## src/rtl/ntt_coeff_stream_adapter.sv

```systemverilog
// ntt_coeff_stream_adapter
// Serial-to-parallel front end and parallel-to-serial back end around the NTT/INTT PU.
// D coefficients are gathered from the slave stream into pu_a. The adapter then waits a
// fixed PU latency and captures pu_an. The captured vector is replayed on the master
// stream. Only one transform is in flight at a time.
module ntt_coeff_stream_adapter #(
    parameter int N       = 17,
    parameter int D       = 16,
    parameter int LATENCY = 16
) (
    input  logic           clk,
    input  logic           rst,
    input  logic           s_valid,
    output logic           s_ready,
    input  logic [N-1:0]   s_data,
    input  logic           s_inv,
    output logic           m_valid,
    input  logic           m_ready,
    output logic [N-1:0]   m_data,
    output logic           m_last,
    output logic [D*N-1:0] pu_a,
    output logic           pu_inv,
    input  logic [D*N-1:0] pu_an,
    output logic           busy
);

    // Counter widths never go below one bit, so that D or LATENCY can be 1.
    localparam int CW = (D > 1) ? $clog2(D) : 1;
    localparam int WW = (LATENCY > 1) ? $clog2(LATENCY) : 1;
    localparam logic [CW-1:0] CNT_LAST = CW'(D - 1);
    localparam logic [WW-1:0] W_LAST   = WW'(LATENCY - 1);

    typedef enum logic [1:0] {
        S_LOAD  = 2'd0,
        S_WAIT  = 2'd1,
        S_DRAIN = 2'd2
    } state_t;

    state_t          state;
    state_t          state_nxt;
    logic [CW-1:0]   in_cnt;
    logic [CW-1:0]   out_cnt;
    logic [WW-1:0]   w_cnt;
    logic [D*N-1:0]  obuf;
    logic            s_fire;
    logic            m_fire;

    assign s_fire = s_valid && s_ready;
    assign m_fire = m_valid && m_ready;

    // Next-state and handshake outputs. Everything is held inactive while rst is low.
    always_comb begin
        state_nxt = state;
        s_ready   = 1'b0;
        m_valid   = 1'b0;
        m_last    = 1'b0;
        m_data    = '0;
        busy      = 1'b0;
        if (rst) begin
            case (state)
                S_LOAD: begin
                    s_ready = 1'b1;
                    if (s_valid && (in_cnt == CNT_LAST)) state_nxt = S_WAIT;
                end
                S_WAIT: begin
                    busy = 1'b1;
                    if (w_cnt == W_LAST) state_nxt = S_DRAIN;
                end
                S_DRAIN: begin
                    busy    = 1'b1;
                    m_valid = 1'b1;
                    m_data  = obuf[int'(out_cnt)*N +: N];
                    m_last  = (out_cnt == CNT_LAST);
                    if (m_ready && (out_cnt == CNT_LAST)) state_nxt = S_LOAD;
                end
                default: state_nxt = S_LOAD;
            endcase
        end
    end

    // State register.
    always_ff @(posedge clk) begin
        if (!rst) state <= S_LOAD;
        else      state <= state_nxt;
    end

    // Load path: each accepted coefficient is written into its pu_a slot. The direction comes from coefficient 0 only.
    always_ff @(posedge clk) begin
        if (!rst) begin
            in_cnt <= '0;
            pu_a   <= '0;
            pu_inv <= 1'b0;
        end else if (s_fire) begin
            pu_a[int'(in_cnt)*N +: N] <= s_data;
            if (in_cnt == '0) pu_inv <= s_inv;
            if (in_cnt == CNT_LAST) in_cnt <= '0;
            else                    in_cnt <= in_cnt + CW'(1);
        end
    end

    // Latency wait: count from the vector-complete edge and capture pu_an on the last count.
    always_ff @(posedge clk) begin
        if (!rst) begin
            w_cnt <= '0;
            obuf  <= '0;
        end else if (s_fire && (in_cnt == CNT_LAST)) begin
            w_cnt <= '0;
        end else if (state == S_WAIT) begin
            w_cnt <= w_cnt + WW'(1);
            if (w_cnt == W_LAST) obuf <= pu_an;
        end
    end

    // Drain path: advance the output slot on each accepted coefficient and wrap after m_last.
    always_ff @(posedge clk) begin
        if (!rst) begin
            out_cnt <= '0;
        end else if (m_fire) begin
            if (out_cnt == CNT_LAST) out_cnt <= '0;
            else                     out_cnt <= out_cnt + CW'(1);
        end
    end

endmodule
```

## config.mk

```make
export PLATFORM = asap7
export DESIGN_NAME = ntt_coeff_stream_adapter
export DESIGN_NICKNAME = d
export VERILOG_FILES = /design/src/rtl/ntt_coeff_stream_adapter.sv
export SDC_FILE = /design/constraint.sdc
export NUM_CORES = 1
export LEC_CHECK = 0
export BUFFER_PORTS_ARGS = -buffer_cell BUFx4_ASAP7_75t_R
export CAP_MARGIN = 0
export CORE_MARGIN = 1.2
export CORE_UTILIZATION = 30
export CORNER = BC
export DETAILED_ROUTE_END_ITERATION = 6
export PLACE_DENSITY = 0.51
export SYNTH_ARGS = -nofsm -noshare
export SYNTH_HDL_FRONTEND = slang
export SYNTH_SLANG_ARGS = --single-unit
```

## constraint.sdc

```tcl
# times in ps, capacitances in fF
create_clock -name clk -period 240 [get_ports clk]
set_input_delay 36 -clock clk [delete_from_list [all_inputs] [get_ports clk]]
set_output_delay 36 -clock clk [all_outputs]
set_load 2 [all_outputs]
```

## asap7_excerpts/config.mk

```make
# Excerpt of asap7/config.mk
# The design's config.mk overrides what is set with ?=.
export DONT_USE_CELLS          = *x1p*_ASAP7* *xp*_ASAP7*
export DONT_USE_CELLS          += SDF* ICG*
export IO_PLACER_H             ?= M4
export IO_PLACER_V             ?= M5
export PLACE_DENSITY ?= 0.60
export MIN_ROUTING_LAYER       ?= M2
export MIN_CLK_ROUTING_LAYER   ?= M4
export MAX_ROUTING_LAYER       ?= M7
```

## asap7_excerpts/tech.lef

```lef
# Excerpt of asap7/lef/asap7_tech_1x_201209.lef
LAYER M1
  TYPE ROUTING ;
  DIRECTION VERTICAL ;
  PITCH 0.036 ;
  WIDTH 0.018 ;
END M1
LAYER M2
  TYPE ROUTING ;
  DIRECTION HORIZONTAL ;
  WIDTH 0.018 ;
  PITCH 0.045 0.036 ;
END M2
LAYER M3
  TYPE ROUTING ;
  DIRECTION VERTICAL ;
  PITCH 0.036 ;
  WIDTH 0.018 ;
END M3
LAYER M4
  TYPE ROUTING ;
  DIRECTION HORIZONTAL ;
  PITCH 0.048 ;
  WIDTH 0.024 ;
END M4
LAYER M5
  TYPE ROUTING ;
  DIRECTION VERTICAL ;
  PITCH 0.048 ;
  WIDTH 0.024 ;
END M5
LAYER M6
  TYPE ROUTING ;
  DIRECTION HORIZONTAL ;
  PITCH 0.064 ;
  WIDTH 0.032 ;
END M6
LAYER M7
  TYPE ROUTING ;
  DIRECTION VERTICAL ;
  PITCH 0.064 ;
  WIDTH 0.032 ;
  TYPE ROUTING ;
  DIRECTION VERTICAL ;
END M7
# Excerpt of asap7/lef/asap7sc7p5t_28_R_1x_220121a.lef
SITE asap7sc7p5t
  CLASS CORE ;
  SIZE 0.054 BY 0.270 ;
END asap7sc7p5t
```

## asap7_excerpts/setRC.tcl

```tcl
# Excerpt of asap7/setRC.tcl
# Resistance in kohm and capacitance in fF, per um of wire. Final timing uses extracted values instead.
set_layer_rc -layer M2 -resistance 4.62311E-02 -capacitance 1.84542E-01
set_layer_rc -layer M3 -resistance 3.63251E-02 -capacitance 1.53955E-01
set_layer_rc -layer M4 -resistance 2.03083E-02 -capacitance 1.89434E-01
set_layer_rc -layer M5 -resistance 1.93005E-02 -capacitance 1.71593E-01
set_layer_rc -layer M6 -resistance 1.18619E-02 -capacitance 1.76146E-01
set_layer_rc -layer M7 -resistance 1.25311E-02 -capacitance 1.47030E-01
set_wire_rc -signal -resistance 3.23151E-02 -capacitance 1.73323E-01
set_wire_rc -clock -resistance 5.13971E-02 -capacitance 1.44549E-01
```

## asap7_excerpts/cells.lib

```liberty
/* An excerpt, not the whole library; the values are those that the flow read. Cells: for some kinds
   of gate, the type with the most instances after synthesis of run 1. It also covers part of the
   worst setup path after synthesis of run 1. Some of that path's arcs have their delay table, in
   full. Where several tables fit an arc's edges, the slowest sets its delay; tables that set no
   delay on this path are left out. Units and nominal conditions, the same in each file, are given
   once. Everything else is left out. */
/* asap7/lib/NLDM/asap7sc7p5t_AO_RVT_FF_nldm_211120.lib.gz */
library (asap7sc7p5t_AO_RVT_FF_nldm_211120) {
  delay_model : table_lookup;
  capacitive_load_unit (1,ff);
  leakage_power_unit : "1pW";
  time_unit : "1ps";
  voltage_unit : "1V";
  input_threshold_pct_fall : 50;
  input_threshold_pct_rise : 50;
  nom_temperature : 0;
  nom_voltage : 0.77;
  output_threshold_pct_fall : 50;
  output_threshold_pct_rise : 50;
  slew_lower_threshold_pct_fall : 10;
  slew_lower_threshold_pct_rise : 10;
  slew_upper_threshold_pct_fall : 90;
  slew_upper_threshold_pct_rise : 90;
  operating_conditions (PVT_0P77V_0C) {
    process : 1;
    temperature : 0;
    voltage : 0.77;
  }
  lu_table_template (delay_template_7x7_x1) {
    variable_1 : input_net_transition;
    variable_2 : total_output_net_capacitance;
  }
  cell (AO22x1_ASAP7_75t_R) {
    area : 0.13122;
    pin (Y) {
      direction : output;
      function : "(A1 * A2) + (B1 * B2)";
      max_capacitance : 46.08;
      timing () {
        related_pin : "B1";
        timing_sense : positive_unate;
        timing_type : combinational;
        when : "(!A1 * A2 * B2)";
        cell_fall (delay_template_7x7_x1) {
          index_1 ("5, 10, 20, 40, 80, 160, 320");
          index_2 ("0.72, 1.44, 2.88, 5.76, 11.52, 23.04, 46.08");
          values ( \
            "17.9028, 20.2715, 24.2617, 31.3879, 44.9181, 71.6076, 124.848", \
            "19.3033, 21.6672, 25.6709, 32.7941, 46.324, 73.0184, 126.269", \
            "22.463, 24.8038, 28.7521, 35.8788, 49.4147, 76.1011, 129.35", \
            "27.6652, 30.0832, 34.1575, 41.3251, 54.7311, 81.4161, 134.656", \
            "34.9541, 37.4638, 41.6523, 48.8804, 62.475, 89.286, 142.565", \
            "45.3248, 48.0885, 52.4411, 59.8622, 73.4862, 100.277, 153.65", \
            "60.9065, 64.1218, 68.9325, 76.4782, 90.3115, 116.981, 170.229" \
          );
        }
      }
    }
    pin (A1) {
      direction : input;
      capacitance : 0.415121;
      rise_capacitance : 0.415121;
      fall_capacitance : 0.414887;
    }
    pin (A2) {
      direction : input;
      capacitance : 0.451093;
      rise_capacitance : 0.445555;
      fall_capacitance : 0.451093;
    }
    pin (B1) {
      direction : input;
      capacitance : 0.439486;
      rise_capacitance : 0.439486;
      fall_capacitance : 0.434294;
    }
    pin (B2) {
      direction : input;
      capacitance : 0.466129;
      rise_capacitance : 0.466129;
      fall_capacitance : 0.465552;
    }
  }
}
/* asap7/lib/NLDM/asap7sc7p5t_INVBUF_RVT_FF_nldm_220122.lib.gz */
library (asap7sc7p5t_INVBUF_RVT_FF_nldm_211120) {
  lu_table_template (delay_template_7x7_x1) {
    variable_1 : input_net_transition;
    variable_2 : total_output_net_capacitance;
  }
  cell (BUFx2_ASAP7_75t_R) {
    area : 0.0729;
    pin (Y) {
      direction : output;
      function : "A";
      max_capacitance : 92.16;
      timing () {
        related_pin : "A";
        timing_sense : positive_unate;
        timing_type : combinational;
        cell_fall (delay_template_7x7_x1) {
          index_1 ("5, 10, 20, 40, 80, 160, 320");
          index_2 ("1.44, 2.88, 5.76, 11.52, 23.04, 46.08, 92.16");
          values ( \
            "13.3951, 15.6055, 19.421, 26.363, 39.8217, 66.6058, 120.096", \
            "15.033, 17.2451, 21.0313, 27.9712, 41.4448, 68.2199, 121.71", \
            "18.1586, 20.3794, 24.1683, 31.066, 44.5322, 71.325, 124.821", \
            "22.9131, 25.2633, 29.1814, 36.1697, 49.6531, 76.4239, 129.922", \
            "29.5341, 32.0679, 36.0939, 43.2757, 56.7233, 83.4518, 136.725", \
            "38.7051, 41.5085, 45.8997, 53.2235, 66.7106, 93.3994, 146.873", \
            "51.8613, 55.0698, 59.9474, 67.7138, 81.4166, 108.192, 161.789" \
          );
        }
      }
    }
    pin (A) {
      direction : input;
      capacitance : 0.577042;
      rise_capacitance : 0.577042;
      fall_capacitance : 0.576706;
    }
  }
  cell (INVx1_ASAP7_75t_R) {
    area : 0.04374;
    leakage_power () {
      value : 32.6162;
    }
    pin (Y) {
      direction : output;
      function : "!A";
      max_capacitance : 46.08;
      timing () {
        related_pin : "A";
        timing_sense : negative_unate;
        timing_type : combinational;
        cell_fall (delay_template_7x7_x1) {
          index_1 ("5, 10, 20, 40, 80, 160, 320");
          index_2 ("0.72, 1.44, 2.88, 5.76, 11.52, 23.04, 46.08");
          values ( \
            "4.69356, 6.37879, 9.72935, 16.3992, 29.7051, 56.2699, 109.458", \
            "5.91043, 7.93671, 11.3697, 17.9746, 31.2557, 57.8164, 110.967", \
            "7.4414, 10.1602, 14.3589, 21.2492, 34.4354, 61.0358, 114.182", \
            "9.35102, 13.0167, 18.6943, 27.2499, 40.9069, 67.4718, 120.526", \
            "11.6061, 16.525, 24.021, 35.6269, 53.035, 80.1167, 133.667", \
            "14.0438, 20.6049, 30.6629, 45.8437, 69.4384, 104.651, 159.314", \
            "15.9662, 24.7547, 38.2493, 58.9832, 90.5531, 137.12, 207.424" \
          );
        }
      }
    }
    pin (A) {
      direction : input;
      capacitance : 0.683716;
      rise_capacitance : 0.683678;
      fall_capacitance : 0.683716;
    }
  }
}
/* asap7/lib/NLDM/asap7sc7p5t_OA_RVT_FF_nldm_211120.lib.gz */
library (asap7sc7p5t_OA_RVT_FF_nldm_211120) {
  cell (OA211x2_ASAP7_75t_R) {
    area : 0.11664;
    leakage_power () {
      value : 109.87;
    }
    pin (Y) {
      direction : output;
      function : "(A1 * B * C) + (A2 * B * C)";
      max_capacitance : 92.16;
    }
    pin (A1) {
      direction : input;
      capacitance : 0.541166;
      rise_capacitance : 0.536639;
      fall_capacitance : 0.541166;
    }
    pin (A2) {
      direction : input;
      capacitance : 0.570419;
      rise_capacitance : 0.570067;
      fall_capacitance : 0.570419;
    }
    pin (B) {
      direction : input;
      capacitance : 0.437017;
      rise_capacitance : 0.437017;
      fall_capacitance : 0.430291;
    }
    pin (C) {
      direction : input;
      capacitance : 0.447261;
      rise_capacitance : 0.447261;
      fall_capacitance : 0.439142;
    }
  }
}
/* asap7/lib/NLDM/asap7sc7p5t_SIMPLE_RVT_FF_nldm_211120.lib.gz */
library (asap7sc7p5t_SIMPLE_RVT_FF_nldm_250407) {
  cell (NAND2x1_ASAP7_75t_R) {
    area : 0.08748;
    cell_leakage_power : 73.0228;
    leakage_power () {
      value : 73.0228;
    }
    pin (Y) {
      direction : output;
      function : "(!A) + (!B)";
      max_capacitance : 46.08;
    }
    pin (A) {
      direction : input;
      capacitance : 1.07898;
      rise_capacitance : 1.07898;
      fall_capacitance : 1.04531;
    }
    pin (B) {
      direction : input;
      capacitance : 1.08055;
      rise_capacitance : 1.07894;
      fall_capacitance : 1.08055;
    }
  }
}
/* asap7/lib/NLDM/asap7sc7p5t_SEQ_RVT_FF_nldm_220123.lib */
library (asap7sc7p5t_SEQ_RVT_FF_nldm_220123) {
  cell (DFFHQNx1_ASAP7_75t_R) {
    area : 0.2916;
    leakage_power () {
      value : 150.698;
    }
    pin (QN) {
      direction : output;
      function : "IQN";
      max_capacitance : 46.08;
    }
    pin (CLK) {
      direction : input;
      capacitance : 0.52201;
      rise_capacitance : 0.517449;
      fall_capacitance : 0.52201;
    }
    pin (D) {
      direction : input;
      capacitance : 0.62135;
      rise_capacitance : 0.62135;
      fall_capacitance : 0.619256;
    }
    ff (IQN,IQNN) {
      clocked_on : "CLK";
      next_state : "!D";
    }
  }
}
```

# After elaboration in Yosys (flattened, before gate mapping)
# Cells that the tools add are included.
[classes] n_eq_ne=8 bitwise_logic=2 mux=17 shifts=3 n_reduce_logical=12 add_sub_neg=4 n_mul=2
[op_table] operator="$bwmux W272" count=1
[op_table] operator="$shift A17 B33 Y272 const A" count=1
[op_table] operator="$shiftx A17 B33 Y272" count=1
[op_table] operator="$shiftx A272 B10 Y17" count=1
[op_table] operator="$mux W17" count=2
[op_table] operator="$neg A9 Y33" count=1
[op_table] operator="$mul A4 B5 Y9 const B" count=2
[op_table] operator="$add A4 B1 Y4 const B" count=3
[op_table] operator="$eq A4 B4 Y1 const B" count=3
[op_table] operator="$mux W1" count=8
[op_table] operator="$mux W4" count=2
[op_table] operator="$mux W2" count=3
[op_table] operator="$pmux W2 S3" count=1
[op_table] operator="$reduce_and A3 Y1" count=2
[op_table] operator="$logic_and A1 B1 Y1" count=5
[op_table] operator="$logic_not A4 Y1" count=1
[op_table] operator="$ne A2 B2 Y1 const B" count=2
[op_table] operator="$reduce_or A2 Y1" count=2
[op_table] operator="$eq A2 B1 Y1 const B" count=1
[op_table] operator="$eq A2 B2 Y1 const B" count=1
[op_table] operator="$logic_not A2 Y1" count=1
[op_table] operator="$ne A2 B1 Y1 const B" count=1
[op_table] operator="$not A1 Y1" count=2
[op_table] operator="$reduce_and A2 Y1" count=1
[word_totals] out_inout_bits=294 word_cells=55 regBits=559

# Depth between registers and ports, before layout
# Gate-level depths: netlist of run 1.
[depth] ltp_word=7 ltp_mapped=8 ltp_nobuf=5

# Worst setup path before layout of run 1
# Ideal clock, no wire load.
[synth_path] kind="register to output" from="register out_cnt[2]" to="output port m_data[10]" arrival_time_ps=180.4 path_buffers=2 stages_incl_launch_ff=8 t_required_ps=204.0 setup_slack_ps=23.6 path_cell_list="DFFHQNx1 -> BUFx2 -> INVx1 -> AND2x2 -> BUFx2 -> OA211x2 -> OR4x1 -> AO22x1"
[synth_via] elab_chain_cells=4
[synth_rtl] item="start, declared" line="42" text="logic [CW-1:0] out_cnt;"
[synth_rtl] item="start signal, assigned" line="120" text="else out_cnt <= out_cnt + CW'(1);"
[synth_rtl] item="$mul A4 B5 Y9" line="72" text="m_data = obuf[int'(out_cnt)*N +: N];"
[synth_rtl] item="$shiftx A272 B10 Y17" line="72"
[synth_rtl] item="$mux W17" line="60" text="case (state)"
[synth_rtl] item="$mux W17" line="59" text="if (rst) begin"
[synth_rtl] item="end, declared" line="19" text="output logic [N-1:0] m_data,"
# No other way between the ends.

# Worst setup path after layout of run 1
[layout_path] from="register out_cnt[0]" to="output port m_data[8]"
# Same word-level chain as after synthesis.

# Use of the excerpt's cells after synthesis of run 1
[synth_cell_usage] cell_type="DFFHQNx1" count=559 area_um2=163.004
[synth_cell_usage] cell_type="OA211x2" count=498 area_um2=58.087
[synth_cell_usage] cell_type="NAND2x1" count=427 area_um2=37.354
[synth_cell_usage] cell_type="INVx1" count=352 area_um2=15.396
[synth_cell_usage] cell_type="BUFx2" count=217 area_um2=15.819
[synth_cell_usage] cell_type="AO22x1" count=30 area_um2=3.937
[synth_cell_usage] cell_type="other types (26)" count=681 area_um2=64.414
[synth_cell_usage] cell_type="total" count=2764 area_um2=358.012

# Worst setup path after synthesis of run 1, arc by arc
# Ideal clock, no wire load.
[synth_launch] kind="register to output" launch_clock_arrival_ps=0.0
[synth_path_arcs] cell_type="DFFHQNx1" arc="CLK->QN" edges="rise->rise" input_slew_ps=0.0 fanout=1 load_fF=0.58 arc_delay_ps=31.5 t_out_ps=31.5
[synth_path_arcs] cell_type="BUFx2" arc="A->Y" edges="rise->rise" input_slew_ps=11.7 fanout=9 load_fF=6.78 arc_delay_ps=22.6 t_out_ps=54.1
[synth_path_arcs] cell_type="INVx1" arc="A->Y" edges="rise->fall" input_slew_ps=23.0 fanout=3 load_fF=1.81 arc_delay_ps=11.7 t_out_ps=65.8
[synth_path_arcs] cell_type="AND2x2" arc="B->Y" edges="fall->fall" input_slew_ps=14.3 fanout=8 load_fF=3.60 arc_delay_ps=20.1 t_out_ps=86.0
[synth_path_arcs] cell_type="BUFx2" arc="A->Y" edges="fall->fall" input_slew_ps=12.5 fanout=10 load_fF=4.30 arc_delay_ps=19.9 t_out_ps=105.9
[synth_path_arcs] cell_type="OA211x2" arc="B->Y" edges="fall->fall" input_slew_ps=13.9 fanout=1 load_fF=0.63 arc_delay_ps=26.7 t_out_ps=132.6
[synth_path_arcs] cell_type="OR4x1" arc="D->Y" edges="fall->fall" input_slew_ps=9.2 fanout=1 load_fF=0.43 arc_delay_ps=25.0 t_out_ps=157.6
[synth_path_arcs] cell_type="AO22x1" arc="B1->Y" edges="fall->fall" input_slew_ps=8.4 fanout=1 load_fF=2.00 arc_delay_ps=22.8 t_out_ps=180.4
[synth_path_end] arrival_time_ps=180.4 t_required_ps=204.0 setup_slack_ps=23.6

==> results.toml, run 1 <==
[clock_network]
htree_num_levels = 1
cts_tree = "built"
clock_latency_ps = 80
clock-sinks = 559
clk_path_buf_depth = 3
root_buffer = "BUFx8"
clkTransAtPathRegs_ps = 15
cts_inserted_buffers = 31

[synthesis]
ys_top_cells_by_count = "DFFHQNx1, OA211x2, NAND2x1, INVx1, BUFx2"
synth-main-ff-cell = "DFFHQNx1"
yosysSeqAreaShare_pct = 45.5
synth.most_common_cell = "DFFHQNx1"
syn_area_per_cell_um2 = 0.130
yosysTopAreaCell = "DFFHQNx1"
yosysUniqueCellTypes = 32
synth_warnings = 1
synth_top_area_share_pct = 45.5
synthesis.instances = 2764
ys_ff_latch = 559
synth_fp_nets = 3058
synthesis.area_um2 = 358
synth_async_sr_flop_share_pct = 0
ys_top_cells_by_area = "DFFHQNx1, OA211x2, NAND2x1"

[route]
drtAntennaViolNets = 0
viasPerCell = 6.99
wl_per_cell_um = 2.87
postRouteWirelength_um = 12800
drc = 0
vias = 31100
dr.pass1.iters = 5
drt_iter0_markers = 751

[setup_path]
reg2reg_slack_ps = 3
worstPathRequired_ps = 204
cp-start-kind = "flop"
r2r_end = "obuf[99]"
reg2reg_depth = 8
crit_arrival_ps = 286
cp-end-kind = "primary output"
worstSetupPathType = "flop to primary output"
r2r-start = "state[0]"
crit_fanout = 9

[die]
ios = 588
die_w_um = 36.9
die_h_um = 36.9
core_area_um2 = 1180
dieArea_um2 = 1360
initial_core_util_pct = 30.3
num_rows = 127

[final_layout]
multi_input_area_um2 = 163
fillers = 6021
n_antenna_cell = 0
drive_gt1_share_pct = 58.3
fin_nets = 4398
syn_to_final_growth_pct = 40.8
fin_cells = 4446
seqCellArea_um2 = 163
final_area_um2 = 504

[placed_design]
gp_congestion = 0.582
place_hpwl_um = 9030
portBuffers = 587
placedInstanceArea_um2 = 422
dpl.cell_count = 3539

[sta]
fmax_mhz = 3100
worst_pin_slew_ps = 255
setup_violations = 18
maxSlewHeadroom_pct = 20.3
slew_viol_final = 0
hold_violations = 0
finClkSkew_ps = 8.88
fin_crit_ps = 322
period_share_pct = 134
rsz0062_at_grt = "true"
fin_ws_ps = -82.2

[flow_run]
drv_cap = 0

[worst_hold_path]
hold_class = "primary input to flop"
min_path_cells = 3
holdPathEnd = "pu_a[262]"
min_from = "s_data[7]"

[pwr]
power.density_nw_per_um2 = 13900
peakVddDrop_v = 0.00695
leakage_nw = 375

[status]
violations = "negative setup slack"
outcome = "finished, violations left"

[grt]
grt-ovfl-total = 0
grt_pass1_wl_um = 17600
first_global_vias = 27600
grt_max_degree = 117
grt_use_total_pct = 10.6
registers in the layout, indices dropped and copies added, names as in the netlist:
signal and cells:
w_cnt 4, obuf 272, pu_inv 1, out_cnt 4, state 2, in_cnt 4
pu_a 272
cell type report:
| cell class | instances | share of cell area [%] |
|---|---|---|
| multi-input combinational | 1614 | 32.3 |
| inverter | 352 | 3.08 |
| sequential | 559 | 32.4 |
| clock buffer | 47 | 2.51 |
| clock inverter | 10 | 0.275 |
| timing repair buffer | 1546 | 27.7 |
| tap | 318 | 1.84 |
power breakdown:
| group | switching [mW] | internal, mW |
|---|---|---|
| Combinational | 0.252 | 0.374 |
| Sequential | 0.00949 | 3.53 |
| Clock | 1.35 | 1.52 |
| Total | 1.61 | 5.42 |
critical path: stages (launching register included):
cell	delay, ps
DFFHQNx1	44
BUFx6f	19
BUFx3	16
AND2x4	18
OA211x2	29
OR4x1	34
AO22x2	24
BUFx4	20
logic make-up (layout without fill, tap and decap cells):
kind of cell,after synthesis,after routing,synth area share [%]
and+or+nand+nor,857,860,21.4
AOI/OAI and AO/OA,750,750,23.4
buffers and inverters,594,1955,9.44
DFF,559,559,45.5
xor gates and xnor gates,4,4,0.179
cell usage in the layout (no fill, tap or decap), types with 19 or more instances in the layout:
cell type and count:
BUFx2 817, BUFx4 575, DFFHQNx1 555, OA211x2 498, NAND2x1 425, INVx1 348, AO21x1 154, AND2x2 146
AND3x1 92, OR2x2 74, BUFx3 68, BUFx6f 58, NOR2x1 56, OA21x2 36, BUFx16f 29, OR4x1 22
BUFx12f 20, AO22x1 19
how the worst max path moves through the flow:
stage                    start    endpoint  cells after the start
floorplan           out_cnt[2]  m_data[10]                      7
global placement    out_cnt[2]  m_data[13]                      6
detailed placement  out_cnt[1]  m_data[13]                      7
CTS                 out_cnt[0]  m_data[16]                      8
global route        out_cnt[0]   m_data[8]                      7
finish              out_cnt[0]   m_data[8]                      7
metal layers:
metal	vias to the layer above	global-route usage, %	routed length [um]
M1	11900	-	-
M2	17100	24.5	5030
M3	1728	20.8	5910
M4	342	4.26	1350
M5	4	2.10	459
M6	0	0	0
M7	-	0	0
stage by stage:
step | power, mW | TNS (ps) | utilization [%] | setup WS, ps | hold WS [ps]
2_1_floorplan | 3.82 | 0 | - | 23.6 | 40.4
3_5_place_dp | 4.07 | -52.3 | 35.7 | -6.59 | 43.3
4_1_cts | 7.04 | -1390 | 41.8 | -82.6 | -22.3
3_3_place_gp | 4.08 | -52.9 | 35.7 | -6.90 | 43.1
6_report | 7.03 | -1344 | 42.7 | -82.2 | 5.14
5_1_grt | 7.18 | -1597 | 42.7 | -91.9 | 0.323
repair_timing:
action / 4_1_cts / 5_1_grt
resized for setup: 80 / 46
endpoints found under the hold margin: 442 / 152
hold buffers: 724 / 89
setup buffers: 18 / 11
gates cloned: 6 / 4
pin swaps: 26 / 18
endpoints found under the setup margin: 20 / 159
(Power assumes the default switching activity.)
==> inputs of run 2 (changes only) <==
--- a/config.mk
+++ b/config.mk
@@ -5,13 +5,14 @@
 export SDC_FILE = /design/constraint.sdc
 export NUM_CORES = 1
 export LEC_CHECK = 0
+export ABC_AREA = 1
 export BUFFER_PORTS_ARGS = -buffer_cell BUFx4_ASAP7_75t_R
 export CAP_MARGIN = 0
 export CORE_MARGIN = 1.2
-export CORE_UTILIZATION = 30
+export CORE_UTILIZATION = 45
 export CORNER = BC
 export DETAILED_ROUTE_END_ITERATION = 6
-export PLACE_DENSITY = 0.51
+export PLACE_DENSITY = 0.68
 export SYNTH_ARGS = -nofsm -noshare
 export SYNTH_HDL_FRONTEND = slang
 export SYNTH_SLANG_ARGS = --single-unit
==> results.toml, run 2 <==
[route]
drc = 0
vias = 34300
drt_iter0_markers = 549
viasPerCell = 7.05
postRouteWirelength_um = 12900
wl_per_cell_um = 2.65
drtAntennaViolNets = 0
dr.pass1.iters = 4

[grt]
first_global_vias = 31000
grt_pass1_wl_um = 18300
grt_use_total_pct = 14.0
grt-ovfl-total = 0
grt_max_degree = 98

[setup_path]
path_cells = "BUFx6f -> BUFx6f -> BUFx16f -> NOR2x2 -> OAI21x1 -> AOI21x1 -> NOR2x1 -> AOI21x1 -> BUFx4"
cp-start-kind = "flop"
cp_slowest_cell = "DFFHQNx3"
critPathMaxStageDelay_ps = 51
worstPathRequired_ps = 204
crit_buf_inv = 4
crit_arrival_ps = 315
crit_fanout = 34
path_delay_family = "buffers and inverters"
worstSetupPathType = "flop to primary output"
cp-end-kind = "primary output"

[clock_network]
clkTransAtPathRegs_ps = 17
htree_num_levels = 1
clock_latency_ps = 81
cts_inserted_buffers = 31
clock-sinks = 559
clk_path_buf_depth = 3
cts_tree = "built"
root_buffer = "BUFx8"

[final_layout]
final_area_um2 = 555
n_antenna_cell = 0
reg_top3 = "obuf (272), pu_a (272)"
syn_to_final_growth_pct = 37.3
final_cell_mix = "BUFx2, BUFx4, DFFHQNx1, AOI21x1, INVx1"
final_util_pct = 62.5
fin_cells = 4872
fin_nets = 4867
drive_gt1_share_pct = 46.5
final_common_cell = "BUFx2"
fillers = 4359

[sta]
hold_violations = 0
finClkSkew_ps = 8.95
period_share_pct = 146
fmax_mhz = 2850
maxSlewHeadroom_pct = -9.29
worst_pin_slew_ps = 350
fin_ws_ps = -111
setup_violations = 20
rsz0062_at_grt = "true"
fin_tns_setup_ps = -1858
fin_crit_ps = 351
slew_viol_final = 21

[synthesis]
yosysSeqAreaShare_pct = 40.3
synth-main-ff-cell = "DFFHQNx1"
ys_ff_latch = 559
synthesis.instances = 3170
synth.most_common_cell = "DFFHQNx1"
synth_warnings = 1
yosysUniqueCellTypes = 28
synthesis.area_um2 = 404
synth_top_area_share_pct = 40.3
syn_area_per_cell_um2 = 0.128
ys_top_cells_by_count = "DFFHQNx1, AOI21x1, INVx1, NOR2x1, OA21x2"
ys_top_cells_by_area = "DFFHQNx1, AOI21x1, OAI21x1"
synth_fp_nets = 3464
synth_async_sr_flop_share_pct = 0
yosysTopAreaCell = "DFFHQNx1"

[die]
num_rows = 110
dieArea_um2 = 1050
ios = 588
initial_core_util_pct = 45.5
die_h_um = 32.4
die_w_um = 32.4
core_area_um2 = 889

[pwr]
leakage_nw = 387
power.density_nw_per_um2 = 13100
peakVddDrop_v = 0.00825

[placed_design]
post-place-ws_ps = -0.370
gp_congestion = 0.610
place_hpwl_um = 9210
placedInstanceArea_um2 = 471
dpl.cell_count = 3928
portBuffers = 587

[flow_run]
drv_cap = 0

[status]
outcome = "finished, violations left"
violations = "max-slew violations, negative setup slack"

[worst_hold_path]
hold_class = "primary input to flop"
-- run 2: changes by cell type after synthesis, moves of 73 or more --
cell     delta
AO21x1    -125
OA21x2    +262
OR2x2      -73
OA211x2   -498
OAI21x1   +286
NAND2x1   -253
INVx1      +94
NOR2x1    +241
AOI21x1   +534
-- run 2: final timing paths --
path / startpoint / to / slack, ps / cells after the start
worst max-delay path: out_cnt[0] / m_data[4] / -111 / 9
worst min-delay path: s_data[15] / pu_a[134] / 4 / 4
worst max register to register: out_cnt[0] / state[0] / -3 / 12
worst min register to register: pu_a[255] / pu_a[255] / 34 / 1
-- run 2: worst register-to-register path, stage by stage (launching register included) --
cell	delay, ps
DFFHQNx3	51
BUFx6f	18
BUFx6f	13
BUFx6f	11
NOR2x2	23
BUFx6f	25
BUFx6f	16
NAND2x2	7
BUFx3	14
OAI21x1	16
NAND2x1	13
OA21x2	19
NOR2x1	7
-- run 2: stage by stage --
stage | hold WS (ps) | power (mW)
floorplan | 33.3 | 3.94
global placement | 34.2 | 4.22
detailed placement | 34.3 | 4.22
CTS | -23.0 | 7.25
global route | -0.299 | 7.39
finish | 4.01 | 7.27
-- run 2: per-layer routing --
metal / GRT usage, % / vias up / wire (um)
M7: 0 / - / 0
M6: 0 / 0 / 0
M2: 31.0 / 18600 / 4440
M1: - / 13100 / -
M4: 4.60 / 422 / 1540
M3: 29.6 / 2226 / 6440
M5: 2.81 / 2 / 501
-- run 2: cell type report --
cell class | instances | area (um2) | area share [%]
multi-input cells | 1901 | 204 | 36.7
flip-flops and latches | 559 | 163 | 29.4
repair buffers | 1627 | 146 | 26.2
inverters | 453 | 20.0 | 3.61
clock buffers | 44 | 12.8 | 2.31
well taps | 276 | 8.05 | 1.45
clock inverters | 12 | 1.88 | 0.339
-- run 2: repair_timing --
action,CTS,global route
gates cloned,1,7
endpoints found under the setup margin,20,173
hold endpoints to repair,392,79
setup buffers,9,14
pin swaps,26,65
hold buffers,801,57
resized for setup,41,59
-- run 2: cells by family (layout without fill, tap and decap cells) --
group	Yosys count	after routing	synth area share, %
AO/OA/AOI/OAI	1222	1222	34.5
buffers and inverters	710	2136	9.82
AND/OR/NAND/NOR	677	677	15.3
flip-flops	559	559	40.3
XOR/XNOR	2	2	0.0793
-- run 2: report_power, final --
part           switching (mW)  total [mW]  internal (mW)  leakage, nW
registers             0.00937        3.53           3.52         92.4
logic                   0.375       0.783          0.407          281
clock network            1.38        2.95           1.57         13.9
==> inputs of run 3 (changes only) <==
--- a/config.mk
+++ b/config.mk
@@ -8,7 +8,7 @@
 export ABC_AREA = 1
 export BUFFER_PORTS_ARGS = -buffer_cell BUFx4_ASAP7_75t_R
 export CAP_MARGIN = 0
-export CORE_MARGIN = 1.2
+export CORE_MARGIN = 1
 export CORE_UTILIZATION = 45
 export CORNER = BC
 export DETAILED_ROUTE_END_ITERATION = 6
==> results.toml, run 3 (synthesis gave the netlist of run 2 again) <==
[final_layout]
n_antenna_cell = 0
syn_to_final_growth_pct = 38.8
final_common_cell = "BUFx2"
drive_gt1_share_pct = 46.4
final_cell_mix = "BUFx2, BUFx4, DFFHQNx1, AOI21x1, INVx1"
reg_top3 = "obuf (272), pu_a (272)"
fin_nets = 4901
final_area_um2 = 561
fin_cells = 4907

[die]
ios = 588
dieArea_um2 = 1020
initial_core_util_pct = 45.5
die_h_um = 32.0
die_w_um = 32.0
num_rows = 110
core_area_um2 = 889

[setup_path]
cp-start-kind = "flop"
reg2reg_slack_ps = 5
r2r-start = "state[1]"
crit_arrival_ps = 285
worstPathRequired_ps = 204
crit_fanout = 17
worstSetupPathType = "flop to primary output"
reg2reg_depth = 12
r2r_end = "obuf[126]"
cp-end-kind = "primary output"

[sta]
hold_violations = 0
finClkSkew_ps = 7.77
period_share_pct = 134
maxSlewHeadroom_pct = 15.5
worst_pin_slew_ps = 270
slew_viol_final = 0
fmax_mhz = 3120
rsz0062_at_grt = "true"
whs_ps = 3.96
fin_ws_ps = -80.8
fin_crit_ps = 321
setup_violations = 20

[status]
violations = "negative setup slack"
outcome = "finished, violations left"

[worst_hold_path]
hold_class = "primary input to flop"
min_path_cells = 5
holdPathEnd = "state[1]"
min_from = "m_ready"

[pwr]
p_total_mw = 7.17
peakVddDrop_v = 0.00980
switching_share_pct = 23.9
clock_power_share_pct = 39.7
leakage_nw = 403
pwr-share-seq_pct = 49.2
power.density_nw_per_um2 = 12800
internal_power_mw = 5.46
p_comb_share_pct = 11.0
p_switching_mw = 1.71

[route]
vias = 34700
wl_per_cell_um = 2.70
drt_iter0_markers = 603
drc = 0
postRouteWirelength_um = 13200
drtAntennaViolNets = 0
viasPerCell = 7.08
dr.pass1.iters = 4

[grt]
grt_max_degree = 90
grt-ovfl-total = 0
grt_pass1_wl_um = 18500
first_global_vias = 31400
grt_use_total_pct = 14.4

[flow_run]
drv_cap = 0

[placed_design]
dpl.cell_count = 3945
gp_congestion = 0.598
place_hpwl_um = 9120
portBuffers = 587
post-place-ws_ps = -3.11
placedInstanceArea_um2 = 473

[clock_network]
clock_latency_ps = 78
clock-sinks = 559
cts_inserted_buffers = 30
clkTransAtPathRegs_ps = 14
cts_tree = "built"
htree_num_levels = 1
clk_path_buf_depth = 3
root_buffer = "BUFx8"
[run 3: worst max-delay path by stage]
stage / start / end / slack (ps) / depth (start not counted)
after CTS: out_cnt[0] / m_data[0] / -76 / 8
after floorplan: out_cnt[3] / m_data[10] / 14 / 7
after detailed placement: out_cnt[0] / m_data[6] / -3 / 8
final: out_cnt[0] / m_data[15] / -81 / 9
after global placement: out_cnt[0] / m_data[7] / -2 / 8
after global routing: out_cnt[0] / m_data[8] / -88 / 7
[run 3: power groups by stage]
stage	Combinational, mW	Clock [mW]	Sequential, mW
after floorplan	0.287	0	3.66
after global placement	0.566	0	3.66
after detailed placement	0.563	0	3.66
after CTS	0.763	2.86	3.54
after global routing	0.816	2.95	3.53
final	0.792	2.85	3.53
[run 3: worst max-delay path, cell delays in order, from the launching register on]
cell and delay, ps:
DFFHQNx3 60, INVx5 16, BUFx3 18, BUFx16f 17, NOR2x1 12, OAI21x1 12, AOI21x1 11, OAI21x1 18
AOI21x1 11, BUFx4 21
[run 3: timing repair]
item / in CTS / in global routing
endpoints found under the setup margin: 20 / 259
cloned: 2 / 23
hold buffers: 803 / 49
hold endpoints to repair: 355 / 69
pin swaps: 1 / 34
resized for setup: 22 / 87
setup buffers: 7 / 26
[run 3: final cells by class]
cell class / instances / area, um2
tap: 276 / 8.05
clock inverter: 9 / 1.01
sequential: 559 / 163
clock buffer: 47 / 12.7
timing repair buffer: 1661 / 153
inverter: 453 / 20.1
fill: 4269 / 328
multi-input combinational: 1902 / 203
[run 3: metal layers]
layer  global-route usage (%)  routed length (um)  up-vias
M7                          0                   0        -
M6                          0                   0        0
M5                       3.04                 488        2
M4                       4.87                1550      443
M3                       31.0                6770     2480
M2                       31.0                4430    18700
M1                          -                   -    13200
[run 3: per-stage QoR]
step | TNS, ps | util [%]
detailed placement | -16.8 | 53.3
global placement | -5.11 | 53.3
floorplan | 0 | -
CTS | -1300 | 61.6
finish | -1325 | 63.1
global route | -1557 | 63.1
